<file path="config.mk">
export PLATFORM = ihp-sg13g2
export DESIGN_NAME = tnoc_flit_if_slicer
export DESIGN_NICKNAME = d
export VERILOG_FILES = /design/src/rtl/tnoc_flit_if_slicer.sv
export SDC_FILE = /design/constraint.sdc
export NUM_CORES = 1
export LEC_CHECK = 0
export ABC_AREA = 1
export BUFFER_PORTS_ARGS = -buffer_cell sg13g2_buf_2
export CAP_MARGIN = 20
export CORE_UTILIZATION = 30
export DETAILED_ROUTE_END_ITERATION = 12
export HOLD_SLACK_MARGIN = 0.08
export RECOVER_POWER = 25
export SETUP_SLACK_MARGIN = 0.05
export SYNTH_ARGS = -nofsm -noshare
export SYNTH_HDL_FRONTEND = slang
export SYNTH_SLANG_ARGS = --single-unit
</file>
<file path="constraint.sdc">
create_clock -name clk -period 0.8 [get_ports clk]
set_input_delay 0.16 -clock clk [delete_from_list [all_inputs] [get_ports clk]]
set_output_delay 0.16 -clock clk [all_outputs]
set_load 0.005 [all_outputs]
</file>
<file path="src/rtl/tnoc_flit_if_slicer.sv">
// Per-virtual-channel register slice with a two-entry skid buffer; non-local ports share one
// registered flit lane via round-robin. Define TNOC_FLIT_IF_SLICER_SVA_EN to compile assertions.
module tnoc_flit_if_slicer #(
  parameter int unsigned FLIT_WIDTH = 32,
  parameter int unsigned CHANNELS   = 2,
  parameter bit          LOCAL_PORT = 1'b1,
  localparam int unsigned FLITS     = LOCAL_PORT ? CHANNELS : 1
) (
  input  logic                             clk,
  input  logic                             rst_n,
  input  logic [CHANNELS-1:0]              flit_in_valid_i,
  output logic [CHANNELS-1:0]              flit_in_ready_o,
  input  logic [FLITS-1:0][FLIT_WIDTH-1:0] flit_in_flit_i,
  output logic [CHANNELS-1:0]              flit_out_valid_o,
  input  logic [CHANNELS-1:0]              flit_out_ready_i,
  output logic [FLITS-1:0][FLIT_WIDTH-1:0] flit_out_flit_o
);

  localparam int unsigned IdxW = (CHANNELS > 1) ? $clog2(CHANNELS) : 1;

  logic [CHANNELS-1:0]                 main_valid_q, main_valid_d;
  logic [CHANNELS-1:0]                 skid_valid_q, skid_valid_d;
  logic [CHANNELS-1:0][FLIT_WIDTH-1:0] main_flit_q, main_flit_d;
  logic [CHANNELS-1:0][FLIT_WIDTH-1:0] skid_flit_q, skid_flit_d;
  logic [CHANNELS-1:0][FLIT_WIDTH-1:0] in_flit;
  logic [CHANNELS-1:0]                 push, pop;

  if (LOCAL_PORT) begin : g_in_local
    assign in_flit = flit_in_flit_i;
  end else begin : g_in_shared
    assign in_flit = {CHANNELS{flit_in_flit_i[0]}};
  end

  // Ready comes straight from a register, so nothing downstream reaches the input side.
  assign flit_in_ready_o = ~skid_valid_q;
  assign push            = flit_in_valid_i & ~skid_valid_q;
  assign pop             = flit_out_valid_o & flit_out_ready_i;

  always_comb begin
    main_valid_d = main_valid_q;
    main_flit_d  = main_flit_q;
    skid_valid_d = skid_valid_q;
    skid_flit_d  = skid_flit_q;
    for (int unsigned c = 0; c < CHANNELS; c++) begin
      if (skid_valid_q[c]) begin
        if (pop[c]) begin
          main_flit_d[c]  = skid_flit_q[c];
          skid_valid_d[c] = 1'b0;
        end
      end else if (push[c]) begin
        if (!main_valid_q[c] || pop[c]) begin
          main_valid_d[c] = 1'b1;
          main_flit_d[c]  = in_flit[c];
        end else begin
          skid_valid_d[c] = 1'b1;
          skid_flit_d[c]  = in_flit[c];
        end
      end else if (pop[c]) begin
        main_valid_d[c] = 1'b0;
      end
    end
  end

  always_ff @(posedge clk or negedge rst_n) begin
    if (!rst_n) begin
      main_valid_q <= '0;
      main_flit_q  <= '0;
      skid_valid_q <= '0;
      skid_flit_q  <= '0;
    end else begin
      main_valid_q <= main_valid_d;
      main_flit_q  <= main_flit_d;
      skid_valid_q <= skid_valid_d;
      skid_flit_q  <= skid_flit_d;
    end
  end

  if (LOCAL_PORT) begin : g_out_local
    assign flit_out_valid_o = main_valid_q;
    assign flit_out_flit_o  = main_flit_q;
  end else begin : g_out_shared
    logic [CHANNELS-1:0]   grant_q, grant_d;
    logic [IdxW-1:0]       last_q, last_d;
    logic [FLIT_WIDTH-1:0] out_flit;
    logic                  stalled;
    logic                  found;
    logic [IdxW-1:0]       idx;

    assign flit_out_valid_o   = main_valid_q & grant_q;
    assign flit_out_flit_o[0] = out_flit;
    assign stalled            = |(flit_out_valid_o & ~flit_out_ready_i);

    always_comb begin
      out_flit = '0;
      for (int unsigned c = 0; c < CHANNELS; c++) begin
        if (grant_q[c]) out_flit = out_flit | main_flit_q[c];
      end
    end

    // Arbitrate on next-cycle occupancy so an idle lane shows a fresh flit one cycle later.
    always_comb begin
      grant_d = grant_q;
      last_d  = last_q;
      found   = 1'b0;
      idx     = '0;
      if (!stalled) begin
        grant_d = '0;
        for (int unsigned i = 1; i <= CHANNELS; i++) begin
          idx = IdxW'((32'(last_q) + i) % CHANNELS);
          if (!found && main_valid_d[idx]) begin
            grant_d[idx] = 1'b1;
            last_d       = idx;
            found        = 1'b1;
          end
        end
      end
    end

    always_ff @(posedge clk or negedge rst_n) begin
      if (!rst_n) begin
        grant_q <= '0;
        last_q  <= IdxW'(CHANNELS - 1);
      end else begin
        grant_q <= grant_d;
        last_q  <= last_d;
      end
    end
  end

`ifdef TNOC_FLIT_IF_SLICER_SVA_EN
  for (genvar c = 0; c < CHANNELS; c++) begin : g_sva
    assert property (@(posedge clk) disable iff (!rst_n)
      (flit_in_valid_i[c] && !flit_in_ready_o[c]) |=>
        (flit_in_valid_i[c] && $stable(in_flit[c])));
    assert property (@(posedge clk) disable iff (!rst_n)
      (flit_in_valid_i[c] && flit_in_ready_o[c]) |-> !skid_valid_q[c]);
  end
  if (!LOCAL_PORT) begin : g_sva_shared
    assert property (@(posedge clk) disable iff (!rst_n) $onehot0(flit_in_valid_i));
    assert property (@(posedge clk) disable iff (!rst_n) $onehot0(flit_out_valid_o));
  end
`else
  // Assertions compiled out; functional logic above is unchanged.
`endif

endmodule
</file>
# After elaboration in Yosys (flattened, before gate mapping)
# Cells that the tools add are included.
[word_totals] out_inout_bits=68 reg_bits=132 in_bits=70 elab_cells=56
[op_classes] reduce_logical=16 bitwise_logic=7 n_mux=22 eq_ne=4
[ops] op="32-bit two-way mux" n=8
[ops] op="3-bit AND reduction" n=6
[ops] op="1-bit two-way mux" n=14
[ops] op="2-bit nonzero test" n=6
[ops] op="2-bit by 1-bit inequality test with 1-bit output, second input constant" n=4
[ops] op="2-bit bitwise AND" n=2
[ops] op="1-bit inverter" n=4
[ops] op="1-bit zero test" n=2
[ops] op="1-bit logical OR" n=2
[ops] op="2-bit inverter" n=1

# Depth between registers and ports, before layout
# Gate-level depths: netlist of the first run.
[logic_depth] ltp_word=5 ltp_mapped=9 ltp_nobuf=6

# Worst setup path before layout of the first run
# Ideal clock, no wire load.
[synth_path] path_type="flip-flop to flip-flop" start="reg skid_valid_q[1]" end="reg main_flit_q, in the netlist flit_out_flit_o[32]" path_slack_ps=-53 arrival_ps=734 setup_ps=120 stages_incl_launch_ff=9 cell_sequence="dfrbpq_1 buf_8 nand2_1 nand2_2 buf_8 nand2_2 buf_8 nand2_2 nand2_2"
[synth_via] elab_chain_cells=4 word_cells_on_any_way=7 classes_between="eq/ne (1); mux (1); bitwise (2); reduce/logical (3)"
[synth_rtl] item="start, declared" line="22" rtl="logic [CHANNELS-1:0] skid_valid_q, skid_valid_d;"
[synth_rtl] item="start signal, assigned" line="73" rtl="skid_valid_q <= skid_valid_d;"
[synth_rtl] item="2-bit inverter" line="36" rtl="assign push = flit_in_valid_i & ~skid_valid_q;"
[synth_rtl] item="2-bit bitwise AND" line="36"
[synth_rtl] item="2-bit nonzero test (no line)"
[synth_rtl] item="3-bit AND reduction (no line)"
[synth_rtl] item="end signal, assigned" line="72" rtl="main_flit_q <= main_flit_d;"
[synth_rtl] item="end, declared" line="23" rtl="logic [CHANNELS-1:0][FLIT_WIDTH-1:0] main_flit_q, main_flit_d;"
# Parallel ways exist; a longest one is shown, timed or not.
# A chain may end at the register's enable or synchronous reset.

# Final worst setup path of the first run
[layout_path] start="reg skid_valid_q[1]" end="reg skid_flit_q[34] in the netlist's numbering"
[layout_via] elab_chain_cells=3 word_cells_on_any_way=4 classes_between="bitwise (3); reduce/logical (1)"
[layout_rtl] item="2-bit inverter" line="36"
[layout_rtl] item="2-bit bitwise AND" line="36"
[layout_rtl] item="3-bit AND reduction (no line) *"
[layout_rtl] item="end signal, assigned" line="74" rtl="skid_flit_q <= skid_flit_d;"
[layout_rtl] item="end, declared" line="24" rtl="logic [CHANNELS-1:0][FLIT_WIDTH-1:0] skid_flit_q, skid_flit_d;"
# Every way passes the cells marked *; elsewhere a longest branch is shown, timed or not.

==> results by group, run 1 <==
Status
  – Status: finished with violations
  – Violated checks: max-fanout violations, negative setup slack

Logic synthesis
  – XOR/XNOR Fraction of Synth Area: 0%
  – Post-synth top cells: 266 x nand2_1, 132 x dfrbpq_1, 128 x nand2_2
  – Most instantiated library cell after synthesis: nand2_1
  – Post-synth top area share: 53.63%
  – Post-synthesis mux area share: 0%
  – Complex-gate fraction of the synthesized area: 4.965%
  – Syn Area/Cell: 15.42 um^2
  – Cell taking the most area after synthesis: dfrbpq_1
  – Synth Net Count: 852
  – Seq/Total Area, Yosys: 53.63%
  – Simple-gate area share of the yosys netlist: 32.83%
  – Mapped cell area: 12060 um^2
  – Yosys cell types: 16
  – Largest cells by area after synthesis: dfrbpq_1 54%, nand2_1 16%, nand2_2 12%, nand3_1 5.0%, o21ai_1 4.8%
  – Main synth FF type: dfrbpq_1
  – #FFs+latches synth: 132
  – Largest family of logic cells by synthesized area: simple AND/OR/NAND/NOR gates
  – Mapped Cells: 782
  – Synth warnings: 1

Flow run
  – Max-cap violations: 0

Global routing
  – GRT Metal4 Usage: 0%
  – Metal2 usage: 15.59%
  – All-Layer GR Usage: 6.466%
  – Grt Metal3 use: 10.72%
  – Gr busiest metal: Metal2
  – Initial antenna violation count: 0
  – GR Overflow Total: 0
  – Pin count of the biggest net entering global routing: 17
  – Global-route wire length before repair: 41940 um
  – Vias in the first global route: 6603

Clock tree
  – Worst-skew pair later-pin latency: 370 ps
  – H-tree Lvls: 5
  – TritonCTS clock tree: built
  – Clock Root Buffer: buf_8
  – CTS sink cnt: 132
  – Clock buffer depth: 3
  – Num CTS Buffers: 49
  – Clk slew on worst S/H paths: 20 ps

Hold path
  – Worst min-delay path category: in -> reg
  – Hold Path Origin: flit_in_valid_i[1]
  – Hold endpoint: flit_out_valid_o[1]$_DFFE_PN0P_
  – Hold path cells: 4

Setup path
  – Worst r2r src: skid_valid_q[1]$_DFF_PN0_
  – CP Launch Type: flop
  – Critical-path maximum fanout: 5
  – Crit path DAT: 1270 ps
  – Worst path cell trace: buf_8 -> inv_8 -> buf_2 -> nand2_2 -> inv_2 -> nand2_2 -> buf_2 -> buf_8 -> buf_8 -> o21ai_1
  – WP data required: 1040 ps
  – CP dominant cell by count: buf_8
  – Crit path capture type: flop
  – Critical path's largest stage delay: 190 ps
  – Setup CP Type: reg -> reg
  – CP max-delay cell: dfrbpq_2
  – R2R Setup Slk: -230 ps
  – Reg-to-Reg End: skid_flit_q[34]$_DFFE_PN0P_
  – Worst r2r path cells: 10
  – Crit path launch: skid_valid_q[1]$_DFF_PN0_

Placed design
  – RD Place Congestion: 0.5237
  – IO Port Bufs: 137
  – DP HPWL: 19100 um
  – DP Area: 14570 um^2
  – Placed cells: 1005

STA
  – Final Cycle Share: 128.9%
  – Pins over their fanout limit: 1
  – Setup violators final: 133
  – Max Clock Freq: 0.9701 GHz
  – Slew Limit Fails: 0
  – Max Clock Skew: 7.841 ps
  – RSZ-0062 raised after global routing: true
  – Worst-Margin Slew: 231.0 ps
  – Hold Fails Final Rpt: 0
  – Period minus WS final: 1031 ps
  – Final Worst Setup Slack: -230.8 ps
  – Slew HR: 90.79%

Power and ir drop
  – PD cells: 1875 nW/um^2
  – Psw: 8.982 mW
  – Sequential power share: 40.2%
  – Pleak: 1469 nW
  – Switching Fraction: 25.04%
  – Internal power: 26.89 mW
  – Logic pwr share: 36.4%
  – Maximum VDD drop: 45360 uV
  – Clk pwr share: 23.3%

Route
  – Detailed Routing Iterations Pass 1: 4
  – First DRT Iteration DRCs: 166
  – # DRC: 0
  – Final WL: 27790 um
  – Number of vias per cell: 5.071
  – Via count: 6252
  – Final ANT Viol Nets: 0
  – Routed len/inst: 22.54 um

Floorplanning
  – Starting Density: 30.65%
  – Die Span Y: 235.5 um
  – Row count: 52
  – Die width: 235.5 um
  – # IOs: 138
  – Area of the core: 39340 um^2
  – Total Die Area: 55450 um^2
  – N_taps: 0

Finish
  – Layout fillers: 2205
  – Share of layout cells above drive strength 1: 40.15%
  – Antenna fix cells: 0
  – Final std cell area, no fill: 19130 um^2
  – Area Overhead vs Synth: 58.68%
  – Fin nets: 1301
  – Non-filler cells, final: 1233
## metrics by stage
step	setup WS (ps)	TNS, ps	power (mW)	hold slack [ps]	utilization (%)
2_1_floorplan	-46.44	-2768	19.47	257.0	-
3_3_place_gp	-117.6	-9075	23.61	275.0	37.00
3_5_place_dp	-227.9	-11930	23.76	279.4	37.02
4_1_cts	-257.9	-18420	34.49	74.28	46.78
5_1_grt	-299.9	-27080	37.71	82.66	48.63
6_report	-230.8	-17310	35.88	96.26	48.63
## cells in the final DEF (no fill, tap or decap), drive strengths merged
| cell type | Yosys | routed |
|---|---|---|
| nor2 | 2 | 2 |
| a21oi | 2 | 2 |
| dlygate4sd3 | 0 | 66 |
| buf | 48 | 429 |
| nand2 | 394 | 394 |
| nand2b | 2 | 2 |
| o21ai | 64 | 64 |
| inv | 72 | 76 |
| dfrbpq | 132 | 132 |
| nand3 | 66 | 66 |
## worst max-delay path by stage
stage,endpoint,cells after the start
floorplan,flit_out_flit_o[32]$_DFFE_PN0P_,9
global placement,flit_out_flit_o[26]$_DFFE_PN0P_,7
detailed placement,flit_out_flit_o[58]$_DFFE_PN0P_,9
CTS,flit_in_ready_o[1],5
global route,skid_flit_q[34]$_DFFE_PN0P_,10
finish,skid_flit_q[34]$_DFFE_PN0P_,10
## cell families (layout without fill, tap and decap cells)
family                 Yosys count  count (layout)
buffers and inverters          120             571
AND/OR/NAND/NOR                464             464
AO/OA/AOI/OAI                   66              66
flip-flops                     132             132
## power by group through the flow
stage	Combinational [mW]	Sequential (mW)	Clock (mW)
final	13.1	14.4	8.36
after global routing	14.3	14.6	8.79
after CTS	11.7	14.4	8.44
after detailed placement	9.40	14.4	0
after global placement	9.28	14.3	0
after floorplan	5.31	14.2	0
## worst max-delay path, delay by kind of cell (launching register included)
family | cells | cell delay [ps]
simple gates | 2 | 160
buf+inv | 7 | 480
flops | 1 | 190
compound gates | 1 | 90
## flip-flops by register name, summed over array words and instances (netlist names)
name,flops
flit_out_flit_o,64
flit_out_valid_o,2
skid_flit_q,64
skid_valid_q,2
## final cells by class
class / instances / area, um^2 / area share (%)
flip-flops and latches: 132 / 6565 / 34.31
repair buffers: 446 / 6026 / 31.49
multi-input cells: 530 / 4594 / 24.01
clock buffers: 49 / 1504 / 7.861
inverters: 72 / 424.6 / 2.219
clock inverters: 4 / 21.77 / 0.1138
## routing by layer
metal	share of wire, %	wire length [um]	vias up
Metal1	-	-	3432
Metal2	55	15300	2752
Metal3	44	12110	66
Metal4	1.3	371	2
Metal5	0.022	6	-
## repair_timing
action,in CTS,in global routing
endpoints found under the setup margin,198,199
pin swaps,9,19
setup buffers,72,39
endpoints found under the hold margin,131,0
gates resized for setup,107,56
hold buffers,66,0
(Power assumes the default switching activity.)
==> run 2, diff against run 1 <==
--- a/config.mk
+++ b/config.mk
@@ -11,6 +11,7 @@
 export CORE_UTILIZATION = 30
 export DETAILED_ROUTE_END_ITERATION = 12
 export HOLD_SLACK_MARGIN = 0.08
+export PLACE_DENSITY = 0.47
 export RECOVER_POWER = 25
 export SETUP_SLACK_MARGIN = 0.05
 export SYNTH_ARGS = -nofsm -noshare
==> results by group, run 2 (synthesis results as in run 1) <==
Status
  – Status: finished with violations
  – Violated checks: max-fanout violations, negative setup slack

STA
  – Setup violators final: 135
  – Slew Limit Fails: 0
  – Final Worst Setup Slack: -183.2 ps
  – Fin Setup TNS: -17510 ps
  – Slew HR: 89.80%
  – Worst-Margin Slew: 255.6 ps
  – Final Cycle Share: 122.9%
  – Hold Fails Final Rpt: 0
  – Max Clock Skew: 5.066 ps
  – Pins over their fanout limit: 1
  – Fin Hold WS: 92.59 ps
  – RSZ-0062 raised after global routing: true
  – Period minus WS final: 983.2 ps
  – Max Clock Freq: 1.017 GHz

Clock tree
  – Clock buffer depth: 3
  – Clock Root Buffer: buf_8
  – Num CTS Buffers: 49
  – Clk slew on worst S/H paths: 20 ps
  – CTS sink cnt: 132
  – Worst-skew pair later-pin latency: 370 ps
  – H-tree Lvls: 5
  – TritonCTS clock tree: built
  – CTS Hold Bufs: 66

Placed design
  – Placed cells: 1006
  – IO Port Bufs: 137
  – DP Area: 14580 um^2
  – RD Place Congestion: 0.4881
  – DP HPWL: 19610 um
  – Worst slack, placed: -245.1 ps

Finish
  – Fin nets: 1299
  – Core Util, Final: 48.94%
  – Non-filler cells, final: 1231
  – Commonest non-fill, non-tap cell in the layout: nand2_1
  – Share of layout cells above drive strength 1: 40.94%
  – Antenna fix cells: 0
  – Final std cell area, no fill: 19250 um^2
  – Area Overhead vs Synth: 59.67%
  – Commonest cells after routing, fill and taps aside: 256 x nand2_1, 147 x buf_2, 138 x nand2_2, 121 x buf_1, 117 x buf_8

Power and ir drop
  – Clk pwr share: 23.6%
  – Switching Fraction: 24.94%
  – PD cells: 1854 nW/um^2
  – Maximum VDD drop: 44290 uV
  – Logic pwr share: 36.2%
  – Internal power: 26.79 mW
  – Sequential power share: 40.2%
  – Design Power: 35.69 mW
  – Psw: 8.902 mW
  – Pleak: 1444 nW

Route
  – Metal3 WL: 12560 um
  – First DRT Iteration DRCs: 217
  – Detailed Routing Iterations Pass 1: 4
  – Wire length on Metal2: 14680 um
  – Routed len/inst: 22.27 um
  – Metal4 wire len: 165 um
  – # DRC: 0
  – Via count: 6075
  – Final WL: 27410 um
  – Number of vias per cell: 4.935
  – Final ANT Viol Nets: 0

Floorplanning
  – Area of the core: 39340 um^2
  – Die Span Y: 235.5 um
  – Starting Density: 30.65%
  – Total Die Area: 55450 um^2
  – Row count: 52
  – Die width: 235.5 um
  – # IOs: 138
  – N_taps: 0

Global routing
  – Initial antenna violation count: 0
  – Pin count of the biggest net entering global routing: 17
  – Vias in the first global route: 6666
  – Global-route wire length before repair: 42960 um
  – All-Layer GR Usage: 6.676%
  – GR Overflow Total: 0

Setup path
  – Critical path's largest stage delay: 210 ps
  – Worst path buffer plus inverter count: 4
  – Worst r2r path cells: 8
  – Setup CP Type: reg -> out
  – CP max-delay cell: dfrbpq_2
  – Crit path DAT: 820 ps
  – Reg-to-Reg End: skid_flit_q[52]$_DFFE_PN0P_
  – Worst path cell trace: inv_8 -> buf_16 -> buf_16 -> buf_8
  – Critical-path maximum fanout: 2
  – Crit path max-delay family: buffers and inverters
  – Crit path capture type: output port
  – R2R Setup Slk: -170 ps
  – Worst r2r src: skid_valid_q[1]$_DFF_PN0_
  – CP Launch Type: flop
  – CP dominant cell by count: buf_16
  – WP data required: 640 ps

Hold path
  – Hold endpoint: flit_out_valid_o[1]$_DFFE_PN0P_
  – Hold Path Origin: flit_in_valid_i[1]
  – Worst min-delay path category: in -> reg
  – Hold path cells: 4

Flow run
  – Max-cap violations: 0
## run 2: layout make-up
class | instances | area, um^2
Clock inverter | 4 | 21.77
Multi-Input combinational cell | 530 | 4598
Fill cell | 2282 | 20090
Timing Repair Buffer | 444 | 6142
Clock buffer | 49 | 1504
Sequential cell | 132 | 6561
Inverter | 72 | 428.2
## run 2: per-layer routing
layer | part of all wire [%] | vias up | GRT usage [%]
Metal5 | 0 | - | 0
Metal4 | 0.60 | 0 | 0
Metal3 | 46 | 17 | 11.31
Metal2 | 54 | 2638 | 15.79
Metal1 | - | 3420 | -
## run 2: worst max-delay path by stage
stage | cells past startpoint | to | start
final | 4 | flit_in_ready_o[1] | skid_valid_q[1]$_DFF_PN0_
after global routing | 4 | flit_in_ready_o[1] | skid_valid_q[1]$_DFF_PN0_
after CTS | 4 | flit_in_ready_o[1] | skid_valid_q[1]$_DFF_PN0_
after detailed placement | 7 | flit_out_flit_o[63]$_DFFE_PN0P_ | skid_valid_q[1]$_DFF_PN0_
after global placement | 6 | flit_out_flit_o[3]$_DFFE_PN0P_ | skid_valid_q[0]$_DFF_PN0_
after floorplan | 9 | flit_out_flit_o[32]$_DFFE_PN0P_ | skid_valid_q[1]$_DFF_PN0_
## run 2: worst register-to-register path: stages (launching register included)
cell and delay [ps]:
dfrbpq_2 200, inv_8 30, buf_2 80, nand2_2 70, inv_2 40, nand2_2 110, buf_8 140, buf_16 80
o21ai_1 90
## run 2: repair_timing
action | CTS | global route
pin swaps | 14 | 23
setup buffers | 81 | 29
hold endpoints to repair | 127 | 1
setup endpoints to repair | 199 | 200
resized for setup | 150 | 42
## run 2: power by group through the flow
stage / logic, mW / registers (mW) / clock network, mW
CTS: 12.1 / 14.3 / 8.56
finish: 12.9 / 14.4 / 8.42
global placement: 9.12 / 14.4 / 0
floorplan: 5.31 / 14.2 / 0
detailed placement: 9.18 / 14.4 / 0
global route: 14.2 / 14.6 / 8.90
==> run 3, diff against run 2 <==
--- a/config.mk
+++ b/config.mk
@@ -6,12 +6,12 @@
 export NUM_CORES = 1
 export LEC_CHECK = 0
 export ABC_AREA = 1
-export BUFFER_PORTS_ARGS = -buffer_cell sg13g2_buf_2
 export CAP_MARGIN = 20
 export CORE_UTILIZATION = 30
 export DETAILED_ROUTE_END_ITERATION = 12
+export DONT_BUFFER_PORTS = 1
 export HOLD_SLACK_MARGIN = 0.08
-export PLACE_DENSITY = 0.47
+export PLACE_DENSITY = 0.42
 export RECOVER_POWER = 25
 export SETUP_SLACK_MARGIN = 0.05
 export SYNTH_ARGS = -nofsm -noshare
==> results by group, run 3 (synthesis results as in run 1) <==
Status
  – Status: finished with violations
  – Violated checks: negative hold slack, max-fanout violations, negative setup slack

STA
  – Hold Fails Final Rpt: 132
  – Slew HR: 93.07%
  – Worst-Margin Slew: 173.7 ps
  – Fin Hold WS: -88.02 ps
  – Final Cycle Share: 117.2%
  – Final Worst Setup Slack: -137.7 ps
  – RSZ-0062 raised after global routing: true
  – Pins over their fanout limit: 1
  – Max Clock Freq: 1.066 GHz
  – Setup violators final: 132
  – Slew Limit Fails: 0
  – Period minus WS final: 937.7 ps
  – Max Clock Skew: 5.649 ps

Clock tree
  – CTS sink cnt: 132
  – H-tree Lvls: 5
  – Clock buffer depth: 3
  – TritonCTS clock tree: built
  – Clk slew on worst S/H paths: 30 ps
  – CTS Hold Bufs: 66
  – Num CTS Buffers: 49
  – Clock Root Buffer: buf_8
  – Worst-skew pair later-pin latency: 370 ps

Floorplanning
  – # IOs: 138
  – Starting Density: 30.65%
  – Die Span Y: 235.5 um
  – Area of the core: 39340 um^2
  – Total Die Area: 55450 um^2
  – N_taps: 0
  – Die width: 235.5 um
  – Row count: 52

Global routing
  – Pin count of the biggest net entering global routing: 133
  – All-Layer GR Usage: 6.085%
  – Vias in the first global route: 5806
  – Global-route wire length before repair: 38810 um
  – Initial antenna violation count: 0
  – GR Overflow Total: 0

Route
  – Final WL: 24990 um
  – Routed len/inst: 25.82 um
  – Metal3 WL: 11930 um
  – Number of vias per cell: 5.392
  – First DRT Iteration DRCs: 125
  – # DRC: 0
  – Metal4 wire len: 109 um
  – Wire length on Metal2: 12950 um
  – Final ANT Viol Nets: 0
  – Detailed Routing Iterations Pass 1: 5
  – Via count: 5219

Finish
  – Core Util, Final: 42.42%
  – Final std cell area, no fill: 16690 um^2
  – Antenna fix cells: 0
  – Commonest cells after routing, fill and taps aside: 250 x nand2_1, 144 x nand2_2, 80 x buf_8, 69 x inv_1, 67 x dfrbpq_2
  – Share of layout cells above drive strength 1: 36.98%
  – Commonest non-fill, non-tap cell in the layout: nand2_1
  – Area Overhead vs Synth: 38.40%
  – Layout fillers: 2379
  – Fin nets: 1036

Setup path
  – Crit path capture type: flop
  – Setup CP Type: reg -> reg
  – CP Launch Type: flop
  – WP data required: 1050 ps
  – Critical-path maximum fanout: 5
  – Crit path DAT: 1190 ps

Power and ir drop
  – Psw: 8.163 mW
  – Switching Fraction: 24.80%
  – Design Power: 32.92 mW
  – Logic pwr share: 29.1%
  – Maximum VDD drop: 72920 uV
  – Internal power: 24.75 mW
  – Pleak: 1574 nW
  – PD cells: 1972 nW/um^2
  – Sequential power share: 45.4%
  – Clk pwr share: 25.5%

Hold path
  – Worst min-delay path category: in -> async

Placed design
  – DP Area: 12860 um^2
  – Worst slack, placed: -173.5 ps
  – RD Place Congestion: 0.5075
  – IO Port Bufs: 0
  – DP HPWL: 18270 um

Flow run
  – Max-cap violations: 0
run 3: worst max-delay path, cell delays in order, from the launching register on:
cell and delay, ps:
dfrbpq_2 220, buf_8 90, nand2_2 50, nand2_2 60
nand2_2 110, buf_4 110, buf_2 90, nand2_2 40
nand2_2 40
run 3: path summary, 6_finish.rpt:
kind / slack, ps / cells after the start / startpoint / to
worst max-delay path: -140 / 8 / skid_valid_q[0]$_DFF_PN0_ / flit_out_flit_o[0]$_DFFE_PN0P_
worst min-delay path: -90 / 0 / rst_n / flit_out_flit_o[7]$_DFFE_PN0P_
worst max register to register: -140 / 8 / skid_valid_q[0]$_DFF_PN0_ / flit_out_flit_o[0]$_DFFE_PN0P_
worst min register to register: 290 / 2 / skid_flit_q[0]$_DFFE_PN0P_ / skid_flit_q[0]$_DFFE_PN0P_
max in group asynchronous: 800 / 0 / rst_n / flit_out_flit_o[38]$_DFFE_PN0P_
min in group clk: 70 / 4 / flit_in_valid_i[1] / flit_out_valid_o[1]$_DFFE_PN0P_
run 3: final cells by class:
type                       count  area [um^2]  area share (%)
clock buffer                  49         1504           9.013
clock inverter                 4        21.77          0.1305
inverter                      72        430.0           2.577
multi-input combinational    530         4619           27.68
sequential                   132         6588           39.48
timing repair buffer         181         3525           21.12
run 3: repair_timing:
item / in CTS / in global routing
setup buffers: 14 / 7
endpoints found under the hold margin: 180 / 32
resized for setup: 130 / 36
endpoints found under the setup margin: 197 / 200
pin swaps: 15 / 22
run 3: power by group through the flow:
stage          logic (mW)  clock network [mW]  registers (mW)
2_1_floorplan        5.31                   0            14.2
3_3_place_gp         7.53                   0            14.8
3_5_place_dp         7.70                   0            14.8
4_1_cts              9.00                8.56            15.0
5_1_grt              10.6                8.94            15.3
6_report             9.57                8.41            14.9
run 3: layer usage:
metal	share of wire (%)	up-vias	GRT usage (%)
Metal5	0	-	0
Metal4	0.44	0	0.03919
Metal3	48	18	10.73
Metal2	52	2316	13.82
Metal1	-	2885	-
run 3: per-stage QoR:
stage          cells  setup TNS (ps)
3_5_place_dp     831          -13530
6_report         968          -10430
5_1_grt          968          -17650
4_1_cts          963          -10500
3_3_place_gp     831          -10040
2_1_floorplan    782           -2768
